==> config.mk <==
export PLATFORM = ihp-sg13g2
export DESIGN_NAME = btb_resolve
export DESIGN_NICKNAME = d
export VERILOG_FILES = /design/src/rtl/btb_resolve_pkg.sv /design/src/rtl/btb_upd_fifo.sv /design/src/rtl/btb_resolve.sv
export SDC_FILE = /design/constraint.sdc
export NUM_CORES = 1
export LEC_CHECK = 0
export BUFFER_PORTS_ARGS = -buffer_cell sg13g2_buf_2
export CORE_UTILIZATION = 45
export DETAILED_ROUTE_END_ITERATION = 10
export PLACE_DENSITY = 0.66
export SLEW_MARGIN = 20
export SYNTH_ARGS = -nofsm -noshare
export SYNTH_HDL_FRONTEND = slang
export SYNTH_SLANG_ARGS = --single-unit
==> constraint.sdc <==
create_clock -name clk -period 4.5 [get_ports clk]
set_clock_uncertainty 0.15 [all_clocks]
set_input_delay 0.9 -clock clk [delete_from_list [all_inputs] [get_ports clk]]
set_output_delay 0.9 -clock clk [all_outputs]
set_load 0.02 [all_outputs]
==> src/rtl/btb_resolve_pkg.sv <==
// Shared types for the resolve-side BTB logic: LC-3b word, BTB write-back
// record, resolve FSM states and the mispredict classification helpers.
package btb_resolve_pkg;

    typedef logic [15:0] lc3b_word;

    typedef struct packed {
        lc3b_word    pc;
        lc3b_word    target;
        logic [3:0]  op;
    } lc3b_btb_upd;

    // Prefixed so the SHADOW literal cannot collide with the SHADOW parameter.
    typedef enum logic [1:0] {
        ST_IDLE     = 2'd0,
        ST_REDIRECT = 2'd1,
        ST_SHADOW   = 2'd2
    } btb_resolve_state_t;

    localparam lc3b_word PC_STEP = 16'd2;

    // Taken branch whose target the BTB did not supply correctly; also the
    // only case that earns a BTB write-back.
    function automatic logic wrong_target(input logic     taken,
                                          input logic     hit,
                                          input lc3b_word pred,
                                          input lc3b_word actual);
        return taken & (~hit | (pred != actual));
    endfunction

    function automatic logic wrong_direction(input logic taken,
                                             input logic hit);
        return ~taken & hit;
    endfunction

endpackage

==> src/rtl/btb_upd_fifo.sv <==
// Synchronous FIFO of BTB write-back records with a zero-latency head.
// A push while full is ignored unless a pop happens in the same cycle.
module btb_upd_fifo
    import btb_resolve_pkg::*;
#(
    parameter int DEPTH = 4
) (
    input  logic        clk,
    input  logic        rst_n,
    input  logic        push,
    input  lc3b_btb_upd push_data,
    output logic        full,
    input  logic        pop,
    output logic        empty,
    output lc3b_btb_upd head
);

    localparam int PW = $clog2(DEPTH);

    lc3b_btb_upd    mem_r [DEPTH];
    logic [PW-1:0]  wr_ptr_r;
    logic [PW-1:0]  rd_ptr_r;
    logic [PW:0]    count_r;
    logic           do_push_s;
    logic           do_pop_s;

    assign empty     = (count_r == (PW+1)'(0));
    assign full      = (count_r == (PW+1)'(DEPTH));
    assign do_pop_s  = pop & ~empty;
    assign do_push_s = push & (~full | do_pop_s);
    assign head      = mem_r[rd_ptr_r];

    // Storage and pointers; pointers wrap naturally since DEPTH is a power of 2.
    always_ff @(posedge clk or negedge rst_n) begin
        if (!rst_n) begin
            for (int i = 0; i < DEPTH; i++) begin
                mem_r[i] <= '0;
            end
            wr_ptr_r <= '0;
            rd_ptr_r <= '0;
        end else begin
            if (do_push_s) begin
                mem_r[wr_ptr_r] <= push_data;
                wr_ptr_r        <= wr_ptr_r + PW'(1);
            end
            if (do_pop_s) begin
                rd_ptr_r <= rd_ptr_r + PW'(1);
            end
        end
    end

    // Occupancy, one bit wider than the pointers to tell full from empty.
    always_ff @(posedge clk or negedge rst_n) begin
        if (!rst_n) begin
            count_r <= '0;
        end else begin
            case ({do_push_s, do_pop_s})
                2'b10:   count_r <= count_r + (PW+1)'(1);
                2'b01:   count_r <= count_r - (PW+1)'(1);
                default: count_r <= count_r;
            endcase
        end
    end

endmodule

==> src/rtl/btb_resolve.sv <==
// Execute-stage branch resolution: detects BTB mispredicts, issues a
// registered redirect/flush, queues BTB write-backs and counts branches.
module btb_resolve
    import btb_resolve_pkg::*;
#(
    parameter int UPD_DEPTH = 4,
    parameter int SHADOW    = 2,
    parameter int CNT_W     = 16
) (
    input  logic             clk,
    input  logic             rst_n,
    input  logic             stall,
    input  logic             resolve_valid,
    input  logic [15:0]      resolve_pc,
    input  logic             resolve_taken,
    input  logic [15:0]      resolve_target,
    input  logic [3:0]       resolve_op,
    input  logic             pred_hit,
    input  logic [15:0]      pred_target,
    output logic             redirect,
    output logic [15:0]      redirect_pc,
    output logic             flush,
    output logic             update,
    input  logic             update_ready,
    output logic [15:0]      update_pc,
    output logic [15:0]      update_target,
    output logic [3:0]       update_op,
    output logic [CNT_W-1:0] branch_count,
    output logic [CNT_W-1:0] mispredict_count
);

    localparam int SW = (SHADOW > 1) ? $clog2(SHADOW) : 1;

    btb_resolve_state_t state_r;
    btb_resolve_state_t state_s;
    logic [SW-1:0]      shadow_cnt_r;
    logic [SW-1:0]      shadow_cnt_s;

    logic               accept_s;
    logic               bad_target_s;
    logic               mispredict_s;
    logic               push_s;
    lc3b_word           fix_pc_s;
    lc3b_btb_upd        push_data_s;
    lc3b_btb_upd        head_s;
    logic               fifo_full_s;
    logic               fifo_empty_s;

    logic               redirect_r;
    logic               flush_r;
    lc3b_word           redirect_pc_r;
    logic [CNT_W-1:0]   branch_count_r;
    logic [CNT_W-1:0]   mispredict_count_r;

    assign accept_s     = resolve_valid & ~stall & (state_r != ST_SHADOW);
    assign bad_target_s = wrong_target(resolve_taken, pred_hit, pred_target, resolve_target);
    assign mispredict_s = accept_s &
                          (bad_target_s | wrong_direction(resolve_taken, pred_hit));
    // Dropping on full is acceptable: the BTB is only a hint.
    assign push_s       = accept_s & bad_target_s & (~fifo_full_s | update_ready);
    assign fix_pc_s     = resolve_taken ? resolve_target : (resolve_pc + PC_STEP);

    assign push_data_s.pc     = resolve_pc;
    assign push_data_s.target = resolve_target;
    assign push_data_s.op     = resolve_op;

    btb_upd_fifo #(
        .DEPTH (UPD_DEPTH)
    ) u_fifo (
        .clk       (clk),
        .rst_n     (rst_n),
        .push      (push_s),
        .push_data (push_data_s),
        .full      (fifo_full_s),
        .pop       (update_ready),
        .empty     (fifo_empty_s),
        .head      (head_s)
    );

    // Next-state logic; a mispredict seen in REDIRECT restarts the redirect.
    always_comb begin
        state_s      = state_r;
        shadow_cnt_s = shadow_cnt_r;
        case (state_r)
            ST_IDLE: begin
                if (mispredict_s) begin
                    state_s = ST_REDIRECT;
                end else begin
                    state_s = ST_IDLE;
                end
            end
            ST_REDIRECT: begin
                if (mispredict_s) begin
                    state_s = ST_REDIRECT;
                end else begin
                    state_s      = ST_SHADOW;
                    shadow_cnt_s = SW'(SHADOW - 1);
                end
            end
            ST_SHADOW: begin
                if (shadow_cnt_r == '0) begin
                    state_s = ST_IDLE;
                end else begin
                    shadow_cnt_s = shadow_cnt_r - SW'(1);
                end
            end
            default: begin
                state_s      = ST_IDLE;
                shadow_cnt_s = '0;
            end
        endcase
    end

    // FSM state and wrong-path shadow counter.
    always_ff @(posedge clk or negedge rst_n) begin
        if (!rst_n) begin
            state_r      <= ST_IDLE;
            shadow_cnt_r <= '0;
        end else begin
            state_r      <= state_s;
            shadow_cnt_r <= shadow_cnt_s;
        end
    end

    // Redirect/flush pulse the cycle after the mispredicting accept.
    always_ff @(posedge clk or negedge rst_n) begin
        if (!rst_n) begin
            redirect_r    <= 1'b0;
            flush_r       <= 1'b0;
            redirect_pc_r <= 16'h0000;
        end else begin
            redirect_r <= mispredict_s;
            flush_r    <= mispredict_s;
            if (mispredict_s) begin
                redirect_pc_r <= fix_pc_s;
            end
        end
    end

    // Saturating performance counters.
    always_ff @(posedge clk or negedge rst_n) begin
        if (!rst_n) begin
            branch_count_r     <= '0;
            mispredict_count_r <= '0;
        end else begin
            if (accept_s && (branch_count_r != '1)) begin
                branch_count_r <= branch_count_r + CNT_W'(1);
            end
            if (mispredict_s && (mispredict_count_r != '1)) begin
                mispredict_count_r <= mispredict_count_r + CNT_W'(1);
            end
        end
    end

    assign redirect         = redirect_r;
    assign flush            = flush_r;
    assign redirect_pc      = redirect_pc_r;
    assign branch_count     = branch_count_r;
    assign mispredict_count = mispredict_count_r;
    assign update           = ~fifo_empty_s;
    assign update_pc        = head_s.pc;
    assign update_target    = head_s.target;
    assign update_op        = head_s.op;

endmodule

## Word-level counts from Yosys, hierarchy flattened

Cells that the tools add are included.

| operators by class | value |
|---|---|
| add/sub/neg operators | 8 |
| order comparisons | 3 |
| eq/ne operators | 11 |
| muxes and demuxes | 15 |
| bitwise operators | 21 |
| reductions and logical operators | 7 |

Operators with widths:

| cell | count |
|---|---|
| 144-bit bitwise mux | 1 |
| 36-bit two-way mux | 3 |
| 36-bit binary-select mux with 2-bit select | 1 |
| 36-bit demux with 2-bit select | 1 |
| 16-bit by 1-bit adder with 16-bit output, second input constant | 2 |
| 16-bit inequality test, second input constant | 2 |
| 16-bit by 2-bit adder with 16-bit output, second input constant | 1 |
| 16-bit two-way mux | 1 |
| 16-bit inequality test | 1 |
| 1-bit AND | 9 |
| 3-bit greater-or-equal comparator, second input constant | 2 |
| 2-bit inequality test, second input constant | 3 |
| 1-bit inverter | 6 |
| 2-bit inverter with 3-bit output | 2 |
| 2-bit one-hot mux with 3 select lines | 1 |
| 3-bit one-hot mux with 2 select lines | 1 |
| 2-bit by 1-bit adder with 2-bit output, second input constant | 2 |
| 2-bit by 1-bit == test with 1-bit output, second input constant | 2 |
| 2-bit == test, second input constant | 2 |
| 2-bit two-way mux | 2 |
| 1-bit OR | 4 |
| 3-bit by 1-bit adder with 3-bit output, second input constant | 1 |
| 3-bit == test, second input constant | 1 |
| 1-bit logical AND | 3 |
| 9 further kinds | 11 |

| word-level totals | value |
|---|---|
| bits in registers | 203 |
| output and inout port bits | 87 |
| logic and storage cells | 86 |

## Logic depth before layout (Yosys ltp)

Gate-level depths: netlist of the first run.

| depth | value |
|---|---|
| depth after elaboration | 8 |
| depth in mapped cells | 11 |
| gate-level depth less buffers | 7 |

## Cells and area by module

A second synthesis of the first run with hierarchy kept.

| second synthesis, totals | value |
|---|---|
| cells, all modules | 694 |
| area, all modules | 17713.9 um2 |

By module, submodules not included:

| module | times used | cells an instance | area each (um2) |
|---|---|---|---|
| btb_upd_fifo | 1 | 399 | 12586.5 |
| btb_resolve | 1 | 295 | 5127.5 |

## Worst setup path after synthesis of the first run

OpenSTA, ideal clock, no wires.

| path | value |
|---|---|
| kind | input-to-reg |
| from | input port resolve_target[8] |
| to | register u_fifo.mem_r[101] (netlist bit) |
| setup time | 0.122 ns |
| arrival | 2.001 ns |
| setup slack | 2.227 ns |
| cell stages on the path | 11 |
| buffers on the path | 5 |
| path through | buf_8 xor2_1 nor4_2 and3_1 buf_4 a221oi_1 buf_4 nand3b_1 buf_8 buf_16 mux2_1 |

| on the way | value |
|---|---|
| longest elaborated chain between the ends | 6 |

RTL lines:

| what | line | text |
|---|---|---|
| from (decl) | btb_resolve.sv:16 | `input logic [15:0] resolve_target,` |
| 16-bit inequality test | btb_resolve_pkg.sv:28 | `return taken & (~hit \| (pred != actual));` |
| 1-bit OR | btb_resolve_pkg.sv:28 |  |
| 1-bit AND | btb_resolve_pkg.sv:28 |  |
| 1-bit AND (2 in series) | btb_resolve.sv:60 | `assign push_s = accept_s & bad_target_s & (~fifo_full_s \| update_ready);` |
| 1-bit AND | btb_upd_fifo.sv:30 | `assign do_push_s = push & (~full \| do_pop_s);` |
| to (signal, indexed assignment) | btb_upd_fifo.sv:43 | `mem_r[wr_ptr_r] <= push_data;` |
| to (decl) | btb_upd_fifo.sv:20 | `lc3b_btb_upd mem_r [DEPTH];` |

No other way between the ends.
A chain may end at the register's enable or synchronous reset.

## Final worst setup path of the first run

| path | value |
|---|---|
| from | input port resolve_target[12] |
| to | register u_fifo.mem_r[2] (netlist bit) |

Same word-level chain as after synthesis.

==> parameters.txt, run 1 <==
Parameter                              Value

Status
  Result of the run ... finished, final reports clean

Critical path
  Most used cell, CP ... buf_2
  Longest individual stage delay on the worst path ... 0.51 ns
  Critical path start-end classification ... in -> reg
  Data arrival time at the worst-slack endpoint ... 2.87 ns
  Family with the most delay on the worst path ... simple AND/OR/NAND/NOR gates
  Cell chain of the critical path ... buf_2 -> xor2_1 -> nor4_2 -> and3_1 -> a221oi_1 -> nand3_1 -> buf_2 -> buf_1 -> mux2_1
  Number of buffer and inverter instances along the worst setup path ... 3
  Required arrival time at the worst endpoint ... 4.53 ns
  Library cell contributing the largest single delay on the critical path ... nand3_1
  Startpoint kind of the worst setup timing path ... primary input
  Critical path capture point type ... flip-flop
  Max FO, Critical Path ... 8

CTS
  Total setup buffers inserted after CTS ... 0
  TritonCTS clock tree ... built
  Clock sinks ... 203
  Largest buffer count on any clock path ... 3
  H-tree levels ... 2
  Count of hold-fix buffers inserted at cts ... 0
  Later-pin clock latency in the skew report ... 0.30 ns
  Resized Gates After CTS ... 0
  Number of buffers created by CTS ... 31
  Clock root buffer ... buf_8
  Clk pin slew, worst setup/hold paths ... around 0.03 ns

Final layout
  Filler cells ... roughly 2100
  Final standard cell utilization of the core ... 51.3%
  Final net count ... 960
  Post-route cell area ... 0.0202 mm2
  Layout overhead on the synthesized area ... 11.4%
  Commonest cells after routing, fill and taps aside ... 203 x dfrbpq_1, 165 x mux2_1, 146 x buf_2
  Share of final-layout standard cells stronger than drive strength 1 ... 20.6%
  Count of inserted antenna diode cells ... 0
  Most common library cell in the layout ignoring fill and taps ... dfrbpq_1

Power
  Peak ir drop on the vdd network ... 5.73 mV
  LEAKAGE ... 1350 nW
  Total power divided by cell area ... 351 mW/mm2
  Total Power ... 0.00708 W

Placed design
  Global placer's final weighted congestion ... 0.550
  Port bufs ... around 150
  Placed Instance Area ... 0.0187 mm2
  Post-DP HPWL ... 26100 um

STA
  Final critical-path share of the clock period ... between 60% and 70%
  Setup repair after global routing missed its margin ... no
  Fin. max-slew vios ... 0
  Worst slew margin ... between 80% and 90%
  Setup violators final ... 0
  Maximum clock frequency ... approximately 0.35 GHz
  Final Hold Vio Count ... 0
  Number of max-fanout violations in the final report ... 0
  Hold_ws ... 0.139 ns
  Worst slew pin tran ... between 0.4 and 0.5 ns
  Setup TNS ... 0 ns
  Minimum clock period ... about 2.8 ns

Route
  First-pass iteration count of the detailed router ... 4
  DR DRC count ... 0
  Violation count after the first detailed-route iteration ... 241
  Overall via count from detail_route ... 5980
  Final ANT Viol Nets ... 0
  Post-detailed-route via-to-cell ratio ... around 6.6
  Post-detailed-route wirelength per cell ... 37.2 um
  Total Wirelength ... 33600 um

Global route
  Overall global routing resource usage ... 7.86%
  Initial antenna violation count ... 0
  Remaining Overflow, GRT ... 0
  Via count of the first global-routing pass ... 6783
  Wire length of the first global-routing pass ... 50100 um
  Pin count of the biggest net entering global routing ... 9

Hold path
  Worst hold-check path type ... reg -> reg

Logic synthesis
  Primary FF master, synth ... dfrbpq_1
  Number of synthesized register bits ... 203
  Post-synthesis cell count ... between 700 and 800
  XOR/XNOR Fraction of Synth Area ... 4.89%
  Portion of the post-synthesis area used by sequential elements ... a little over half
  Share of the synthesized area in compound gates (AO/OA/AOI/OAI) ... 1.61%
  Simple-gate share of the synthesized area ... 7.13%
  Mean instance size in the synthesized netlist ... 25.1 um2
  Share of cell area taken by muxes after synthesis ... between 20 and 25%
  Synthesized Nets ... 779
  Unique masters post-synth ... 32
  Yosys warnings ... 1
  Main combinational cell family by area after synthesis ... multiplexers
  Syn Std Cell Area ... about 0.018 mm2

Floorplanning
  Starting density of the core ... 46.0%
  I/O Pins ... roughly 150
  Die Height ... 236 um
  Well-Tap Cells ... 0
  Std-Cell Rows ... 52
  Die Span X ... approximately 240 um
  Overall die area ... 0.0555 mm2
  Total core area ... roughly 0.039 mm2

Flow run
  Maximum Capacitance Violations ... 0
Yosys cell counts, types with 7 or more instances:
master    count  area [um2]
dfrbpq_1    203        9940
mux2_1      165        2990
xnor2_1      39         566
mux4_1       36        1370
nand2_1      34         247
buf_1        31         225
nand3_1      24         218
xor2_1       22         319
o21ai_1      20         181
buf_8        19         448
nand4_1      19         207
nor2_1       17         123
buf_2        11        99.8
inv_1        11        59.9
buf_16        9         408
nand2b_1      8        72.6
and3_1        7        88.9
path summary, 6_finish.rpt:
path                               startpoint          endpoint  slack (ns)  cells past startpoint
max                        resolve_target[12]   u_fifo.mem_r[2]        1.66                      9
min                           branch_count[5]   branch_count[5]        0.14                      1
max reg2reg                        state_r[0]   u_fifo.mem_r[2]        2.27                      7
min reg2reg                   branch_count[5]   branch_count[5]        0.14                      1
max in group asynchronous               rst_n  u_fifo.mem_r[73]        2.52                      5
min in group asynchronous               rst_n             flush        0.69                      1
final cells by class:
| class | count | area, um2 | area share (%) |
|---|---|---|---|
| Clock buffer | 34 | 1430 | 7.11 |
| Inverter | 12 | 70.8 | 0.351 |
| Multi-Input combinational cell | 430 | 6830 | 33.9 |
| Sequential cell | 203 | 9940 | 49.3 |
| Timing Repair Buffer | 223 | 1880 | 9.34 |
cells by family after synthesis:
| family | count (synthesis) |
|---|---|
| multiplexers | 201 |
| AO/OA/AOI/OAI | 30 |
| flip-flops | 203 |
| XOR/XNOR | 61 |
| buffers and inverters | 87 |
| AND/OR/NAND/NOR | 138 |
worst register-to-register path, delay by kind of cell (launching register included):
kind / cells / stage delay (ns)
compound gates: 1 / 0.31
mux: 1 / 0.18
flops: 1 / 0.19
buf+inv: 2 / 0.48
simple gates: 3 / 0.81
sequential cells by signal, summed over array words and instances, names as in the netlist:
signal	flops
u_fifo.rd_ptr_r	2
shadow_cnt_r	1
state_r	2
branch_count	16
u_fifo.wr_ptr_r	2
u_fifo.count_r	3
flush	1
u_fifo.mem_r	144
redirect_pc	16
mispredict_count	16
power breakdown:
| part | internal (W) | switching, W | total [W] |
|---|---|---|---|
| sequential | 0.00347 | 0.000294 | 0.00377 |
| clock | 0.00101 | 0.000521 | 0.00153 |
| combinational | 0.00100 | 0.000771 | 0.00178 |
per-layer routing:
| metal | global-route usage [%] | wire (um) |
|---|---|---|
| Metal5 | 0 | 0 |
| Metal4 | 0.0941 | 533 |
| Metal2 | 18.1 | 16900 |
| Metal3 | 13.6 | 16100 |
stage by stage:
stage / std cells / setup slack (ns)
after floorplan: 720 / 2.23
after global placement: 868 / 1.43
after detailed placement: 868 / 1.34
after CTS: 902 / 1.65
after global routing: 902 / 1.53
final: 902 / 1.66
No activity file was read; power rests on OpenSTA's default activity.
==> run 2: changes to the inputs <==
--- a/config.mk
+++ b/config.mk
@@ -8,7 +8,7 @@
 export BUFFER_PORTS_ARGS = -buffer_cell sg13g2_buf_2
 export CORE_UTILIZATION = 45
 export DETAILED_ROUTE_END_ITERATION = 10
-export PLACE_DENSITY = 0.66
+export PLACE_DENSITY = 0.69
 export SLEW_MARGIN = 20
 export SYNTH_ARGS = -nofsm -noshare
 export SYNTH_HDL_FRONTEND = slang
==> constraint.sdc (replaced) <==
create_clock -name clk -period 2.6 [get_ports clk]
set_clock_uncertainty 0.15 [all_clocks]
set_input_delay 0.52 -clock clk [delete_from_list [all_inputs] [get_ports clk]]
set_output_delay 0.52 -clock clk [all_outputs]
set_load 0.02 [all_outputs]
==> parameters.txt, run 2 (synthesis results as in run 1) <==
Parameter                              Value

Final layout
  Final standard cell utilization of the core ... 52.0% (+0.71 points)
  Number of flip-flops under the largest register name ... 144 (unchanged)
  Final net count ... 973 (+1.4%)
  Commonest cells after routing, fill and taps aside ... 203 x dfrbpq_1, 165 x mux2_1, 164 x buf_2
  Filler cells ... 2047 (-0.87%)
  Share of final-layout standard cells stronger than drive strength 1 ... 23.6% (+3.0 points)
  Most common library cell in the layout ignoring fill and taps ... dfrbpq_1
  Count of inserted antenna diode cells ... 0 (unchanged)
  Top reg by flops ... u_fifo.mem_r
  Layout overhead on the synthesized area ... 12.9%

STA
  Fin. max-slew vios ... 0 (unchanged)
  Worst slew pin tran ... 0.402 ns (-0.0832 ns)
  Number of max-fanout violations in the final report ... 0 (unchanged)
  Setup repair after global routing missed its margin ... no
  Worst slew margin ... 84.0% (+3.3 points)
  Setup TNS ... 0 ns (unchanged)
  Final critical-path share of the clock period ... between 80% and 90%
  Setup violators final ... 0 (unchanged)
  Final Hold Vio Count ... 0 (unchanged)
  Minimum clock period ... 2.08 ns
  Maximum clock frequency ... 0.480 GHz

Floorplanning
  Total core area ... 0.0393 mm2 (unchanged)
  Overall die area ... 0.0555 mm2 (unchanged)
  Std-Cell Rows ... 52 (unchanged)
  Die Height ... 236 um (unchanged)
  I/O Pins ... 146 (unchanged)
  Die Span X ... 236 um (unchanged)
  Well-Tap Cells ... 0 (unchanged)
  Starting density of the core ... 46.0% (unchanged)

Global route
  Global routing usage on Metal4 ... 0% (-0.094 points)
  GR Util Metal2 ... 18.6% (+0.45 points)
  Wire length of the first global-routing pass ... 50400 um (+0.66%)
  Global-route layer with the greatest usage ... Metal2
  Pin count of the biggest net entering global routing ... 9 (unchanged)
  Remaining Overflow, GRT ... 0 (unchanged)
  Via count of the first global-routing pass ... 6838 (+0.81%)
  Global-route Metal3 utilization ... 13.6% (-0.056 points)
  Initial antenna violation count ... 0 (unchanged)
  Overall global routing resource usage ... 7.92% (+0.063 points)

CTS
  Clock sinks ... 203 (unchanged)
  Total setup buffers inserted after CTS ... 0 (unchanged)
  Number of buffers created by CTS ... 31 (unchanged)
  Count of hold-fix buffers inserted at cts ... 0 (unchanged)
  Clk pin slew, worst setup/hold paths ... 0.03 ns (about the same)
  Clock root buffer ... buf_8
  H-tree levels ... 2 (unchanged)
  Later-pin clock latency in the skew report ... 0.30 ns (about the same)
  Largest buffer count on any clock path ... 3 (unchanged)
  Resized Gates After CTS ... 0 (unchanged)
  TritonCTS clock tree ... built

Critical path
  Critical path start-end classification ... in -> reg
  Critical path capture point type ... flip-flop
  Max FO, Critical Path ... 7 (-1)
  Startpoint kind of the worst setup timing path ... primary input
  Required arrival time at the worst endpoint ... 2.63 ns (-1.90 ns)
  Data arrival time at the worst-slack endpoint ... 2.12 ns (-0.75 ns)

Power
  LEAKAGE ... 1340 nW (-1.0%)
  Total power divided by cell area ... 602 mW/mm2 (+71%)
  Peak ir drop on the vdd network ... 6.28 mV (+9.6%)

Route
  Violation count after the first detailed-route iteration ... 280 (+16%)
  Overall via count from detail_route ... 6073 (+1.6%)
  First-pass iteration count of the detailed router ... 4 (unchanged)
  Post-detailed-route wirelength per cell ... 36.9 um (-0.89%)
  Post-detailed-route via-to-cell ratio ... 6.64 (+0.11%)
  Final ANT Viol Nets ... 0 (unchanged)
  DR DRC count ... 0 (unchanged)
  Total Wirelength ... 33800 um (+0.54%)

Hold path
  Worst hold-check path type ... reg -> reg

Placed design
  Port bufs ... 145 (unchanged)
  Global placer's final weighted congestion ... 0.530 (-3.5%)
  Post-DP HPWL ... 26100 um (-0.16%)

Status
  Result of the run ... finished, final reports clean

Flow run
  Maximum Capacitance Violations ... 0 (unchanged)
run 2: cell count changes in the layout (fill, tap and decap cells not counted):
cell	previous run	this run
buf_2	146	164
buf_1	77	60
buf_8	5	12
buf_4	0	5
run 2: per-layer routing:
metal	routed length (um)	part of all wire [%]
Metal2	17400	51
Metal3	16200	48
Metal5	0	0
Metal4	258	0.76
run 2: area by class of cell:
| cell class | instances | area [um2] | area share, % |
|---|---|---|---|
| timing repair buffer | 236 | 2160 | 10.6 |
| sequential | 203 | 9940 | 48.6 |
| multi-input combinational | 430 | 6830 | 33.4 |
| clock buffer | 34 | 1430 | 7.01 |
| inverter | 12 | 70.8 | 0.346 |
run 2: per-stage QoR:
stage          worst slack (ns)  hold slack [ns]  instances  power [W]  area, um2
2_1_floorplan             0.707            0.115        720    0.00862      18100
3_3_place_gp              0.294            0.127        881    0.00967      19000
3_5_place_dp              0.216            0.134        881    0.00970      19000
4_1_cts                   0.463            0.142        915     0.0124      20400
5_1_grt                   0.409            0.150        915     0.0127      20400
6_report                  0.515            0.138        915     0.0123      20400
run 2: worst max-delay path: stages:
cell and delay (ns):
buf_2 0.12, xor2_1 0.15, nor4_2 0.06, and3_1 0.13
a221oi_1 0.38, nand3b_1 0.30, buf_8 0.16, buf_2 0.14
mux2_1 0.15
run 2: final timing paths:
path                                         start          endpoint  slack, ns  cells past startpoint
min in group asynchronous                    rst_n  u_fifo.mem_r[42]       0.46                      2
max in group asynchronous                    rst_n  u_fifo.mem_r[52]       1.30                      4
worst min-delay path               branch_count[4]   branch_count[4]       0.14                      1
worst max register to register          state_r[0]  u_fifo.mem_r[75]       0.74                      7
worst max-delay path            resolve_target[13]  u_fifo.mem_r[75]       0.52                      9
worst min register to register     branch_count[4]   branch_count[4]       0.14                      1
run 2: where the power goes:
group          total, W  switching [W]  internal [W]
Clock           0.00268       0.000924       0.00175
Combinational   0.00311        0.00134       0.00176
Sequential      0.00652       0.000505       0.00601
==> run 3: changes to the inputs <==
--- a/config.mk
+++ b/config.mk
@@ -8,7 +8,7 @@
 export BUFFER_PORTS_ARGS = -buffer_cell sg13g2_buf_2
 export CORE_UTILIZATION = 45
 export DETAILED_ROUTE_END_ITERATION = 10
-export PLACE_DENSITY = 0.69
+export PLACE_DENSITY = 0.66
 export SLEW_MARGIN = 20
 export SYNTH_ARGS = -nofsm -noshare
 export SYNTH_HDL_FRONTEND = slang
==> constraint.sdc (replaced) <==
create_clock -name clk -period 2.1 [get_ports clk]
set_clock_uncertainty 0.15 [all_clocks]
set_input_delay 0.42 -clock clk [delete_from_list [all_inputs] [get_ports clk]]
set_output_delay 0.42 -clock clk [all_outputs]
set_load 0.02 [all_outputs]
==> parameters.txt, run 3 (synthesis results as in run 1) <==
Parameter                              Value

Status
  Result of the run ... finished, final reports clean

Placed design
  Global placer's final weighted congestion ... 0.560 (+5.6%)
  Post-DP HPWL ... 26900 um (+3.4%)
  Cells after DPL ... 900 (+2.2%)
  Port bufs ... 145 (unchanged)

Final layout
  Number of non-filler instances in the completed layout ... 934 (+2.1%)
  Most common library cell in the layout ignoring fill and taps ... dfrbpq_1
  Final net count ... 992 (+2.0%)
  Layout overhead on the synthesized area ... 14.8%
  Count of inserted antenna diode cells ... 0 (unchanged)
  Number of flip-flops under the largest register name ... 144 (unchanged)
  Combined flip-flop and latch cell area ... 0.00994 mm2 (unchanged)
  Top reg by flops ... u_fifo.mem_r
  Commonest cells after routing, fill and taps aside ... 203 x dfrbpq_1, 165 x mux2_1, 163 x buf_2
  Filler cells ... 2050 (+0.15%)
  Share of final-layout standard cells stronger than drive strength 1 ... 24.2% (+0.59 points)
  Multi-input logic area ... 0.00683 mm2 (unchanged)

Route
  Post-detailed-route via-to-cell ratio ... 6.52 (-1.8%)
  Total Metal3 wirelength after detailed routing ... 16700 um (+3.4%)
  Metal2 wire length ... 16800 um (-3.0%)
  Violation count after the first detailed-route iteration ... 250 (-11%)
  Total Wirelength ... 34100 um (+0.89%)
  Length of routed Metal4 wiring ... 536 um (+110%)
  Final ANT Viol Nets ... 0 (unchanged)
  Post-detailed-route wirelength per cell ... 36.5 um (-1.2%)
  DR DRC count ... 0 (unchanged)
  Overall via count from detail_route ... 6089 (+0.26%)
  First-pass iteration count of the detailed router ... 4 (unchanged)

Power
  P_int ... 0.0118 W (+24%)
  Share of total power consumed by net switching ... 22.3% (-0.20 points)
  Switching Power ... 0.00340 W (+23%)
  Register share of total power ... 53.0% (about the same)
  Logic pwr share ... 25.3% (about the same)
  Total power divided by cell area ... 732 mW/mm2 (+22%)
  LEAKAGE ... 1320 nW (-1.4%)
  Clock share of power ... 21.7% (about the same)
  Peak ir drop on the vdd network ... 6.12 mV (-2.5%)

Critical path
  Max FO, Critical Path ... 8 (+1)
  Endpoint of the worst register-to-register path ... mispredict_count[12]
  Critical path capture point type ... output pin
  Startpoint kind of the worst setup timing path ... flip-flop
  Path depth of the worst reg2reg path ... 7 (unchanged)
  Worst setup slack for register-to-register paths ... 0.43 ns (-0.31 ns)
  Critical path start-end classification ... reg -> out
  Reg-to-reg critical path startpoint ... mispredict_count[2]
  Data arrival time at the worst-slack endpoint ... 1.45 ns (-0.67 ns)
  Required arrival time at the worst endpoint ... 1.53 ns (-1.10 ns)

CTS
  Clock root buffer ... buf_8
  H-tree levels ... 2 (unchanged)
  TritonCTS clock tree ... built
  Clock sinks ... 203 (unchanged)
  Count of hold-fix buffers inserted at cts ... 0 (unchanged)
  Total setup buffers inserted after CTS ... 0 (unchanged)
  Number of buffers created by CTS ... 31 (unchanged)
  Clk pin slew, worst setup/hold paths ... 0.03 ns (about the same)
  Later-pin clock latency in the skew report ... 0.30 ns (about the same)
  Largest buffer count on any clock path ... 3 (unchanged)
  Resized Gates After CTS ... 0 (unchanged)

Hold path
  Worst hold-check path type ... reg -> reg
  Worst hold start ... branch_count[4]
  Endpoint of the worst hold-timing path ... branch_count[4]
  Min-Delay Path Depth ... 1 (unchanged)

STA
  Final critical-path share of the clock period ... 96.1%
  Worst slew margin ... 87.6% (+3.6 points)
  Minimum clock period ... 2.02 ns
  Setup TNS ... 0 ns (unchanged)
  Number of max-fanout violations in the final report ... 0 (unchanged)
  Setup violators final ... 0 (unchanged)
  Final Hold Vio Count ... 0 (unchanged)
  Fin. max-slew vios ... 0 (unchanged)
  Setup repair after global routing missed its margin ... no
  Maximum clock frequency ... 0.496 GHz
  Worst slew pin tran ... 0.311 ns (-0.0911 ns)

Global route
  Initial antenna violation count ... 0 (unchanged)
  Overall global routing resource usage ... 8.06% (+0.13 points)
  Pin count of the biggest net entering global routing ... 9 (unchanged)
  Wire length of the first global-routing pass ... 50900 um (+0.86%)
  Remaining Overflow, GRT ... 0 (unchanged)
  Via count of the first global-routing pass ... 6834 (-0.058%)

Floorplanning
  Overall die area ... 0.0555 mm2 (unchanged)
  Die Span X ... 236 um (unchanged)
  Std-Cell Rows ... 52 (unchanged)
  Die Height ... 236 um (unchanged)
  Well-Tap Cells ... 0 (unchanged)
  Total core area ... 0.0393 mm2 (unchanged)
  Starting density of the core ... 46.0% (unchanged)
  I/O Pins ... 146 (unchanged)

Flow run
  Maximum Capacitance Violations ... 0 (unchanged)
==> run 3: cell count changes in the layout (fill, tap and decap cells not counted) <==
| cell | delta |
|---|---|
| buf_16 | +3 |
| buf_8 | +4 |
| buf_2 | -1 |
| buf_1 | +9 |
| buf_4 | +4 |
==> run 3: worst max path at each step <==
stage | from | end | slack (ns) | depth (start not counted)
after floorplan | resolve_target[8] | u_fifo.mem_r[98] | 0.31 | 11
after global placement | resolve_target[4] | u_fifo.mem_r[102] | 0.02 | 8
after detailed placement | resolve_target[0] | u_fifo.mem_r[57] | 0.004 | 10
after CTS | u_fifo.rd_ptr_r[0] | update_pc[13] | 0.08 | 4
after global routing | u_fifo.rd_ptr_r[0] | update_pc[13] | 0.02 | 4
final | u_fifo.rd_ptr_r[0] | update_pc[13] | 0.08 | 4
==> run 3: power groups by stage <==
stage	sequential [W]	combinational (W)	clock (W)
6_report	0.00808	0.00385	0.00330
5_1_grt	0.00821	0.00412	0.00346
4_1_cts	0.00809	0.00391	0.00333
3_5_place_dp	0.00812	0.00391	0
3_3_place_gp	0.00812	0.00387	0
2_1_floorplan	0.00797	0.00270	0
==> run 3: per-layer routing <==
layer	vias to the layer above	part of all wire, %	track usage [%]
Metal1	3178	-	-
Metal2	2856	49	18.3
Metal3	55	49	14.3
Metal4	0	1.6	0
Metal5	-	0	0
==> run 3: area by class of cell <==
cell class	count	area share (%)
clock buffers	34	6.90
flip-flops and latches	203	47.8
inverters	12	0.340
multi-input cells	430	32.9
repair buffers	255	12.1
==> run 3: per-stage QoR <==
stage	hold slack, ns	util (%)	area [um2]	power (W)	setup slack [ns]
after floorplan	0.115	-	18100	0.0107	0.307
after global placement	0.130	49.2	19400	0.0120	0.0185
after detailed placement	0.131	49.2	19400	0.0120	0.00428
after CTS	0.138	52.8	20800	0.0153	0.0762
after global routing	0.153	52.8	20800	0.0158	0.0195
final	0.134	52.8	20800	0.0152	0.0828
==> run 3: critical path, cell delays in order, from the launching register on <==
cell      delay (ns)
dfrbpq_1        0.32
buf_2           0.21
buf_4           0.20
mux4_1          0.29
buf_2           0.12
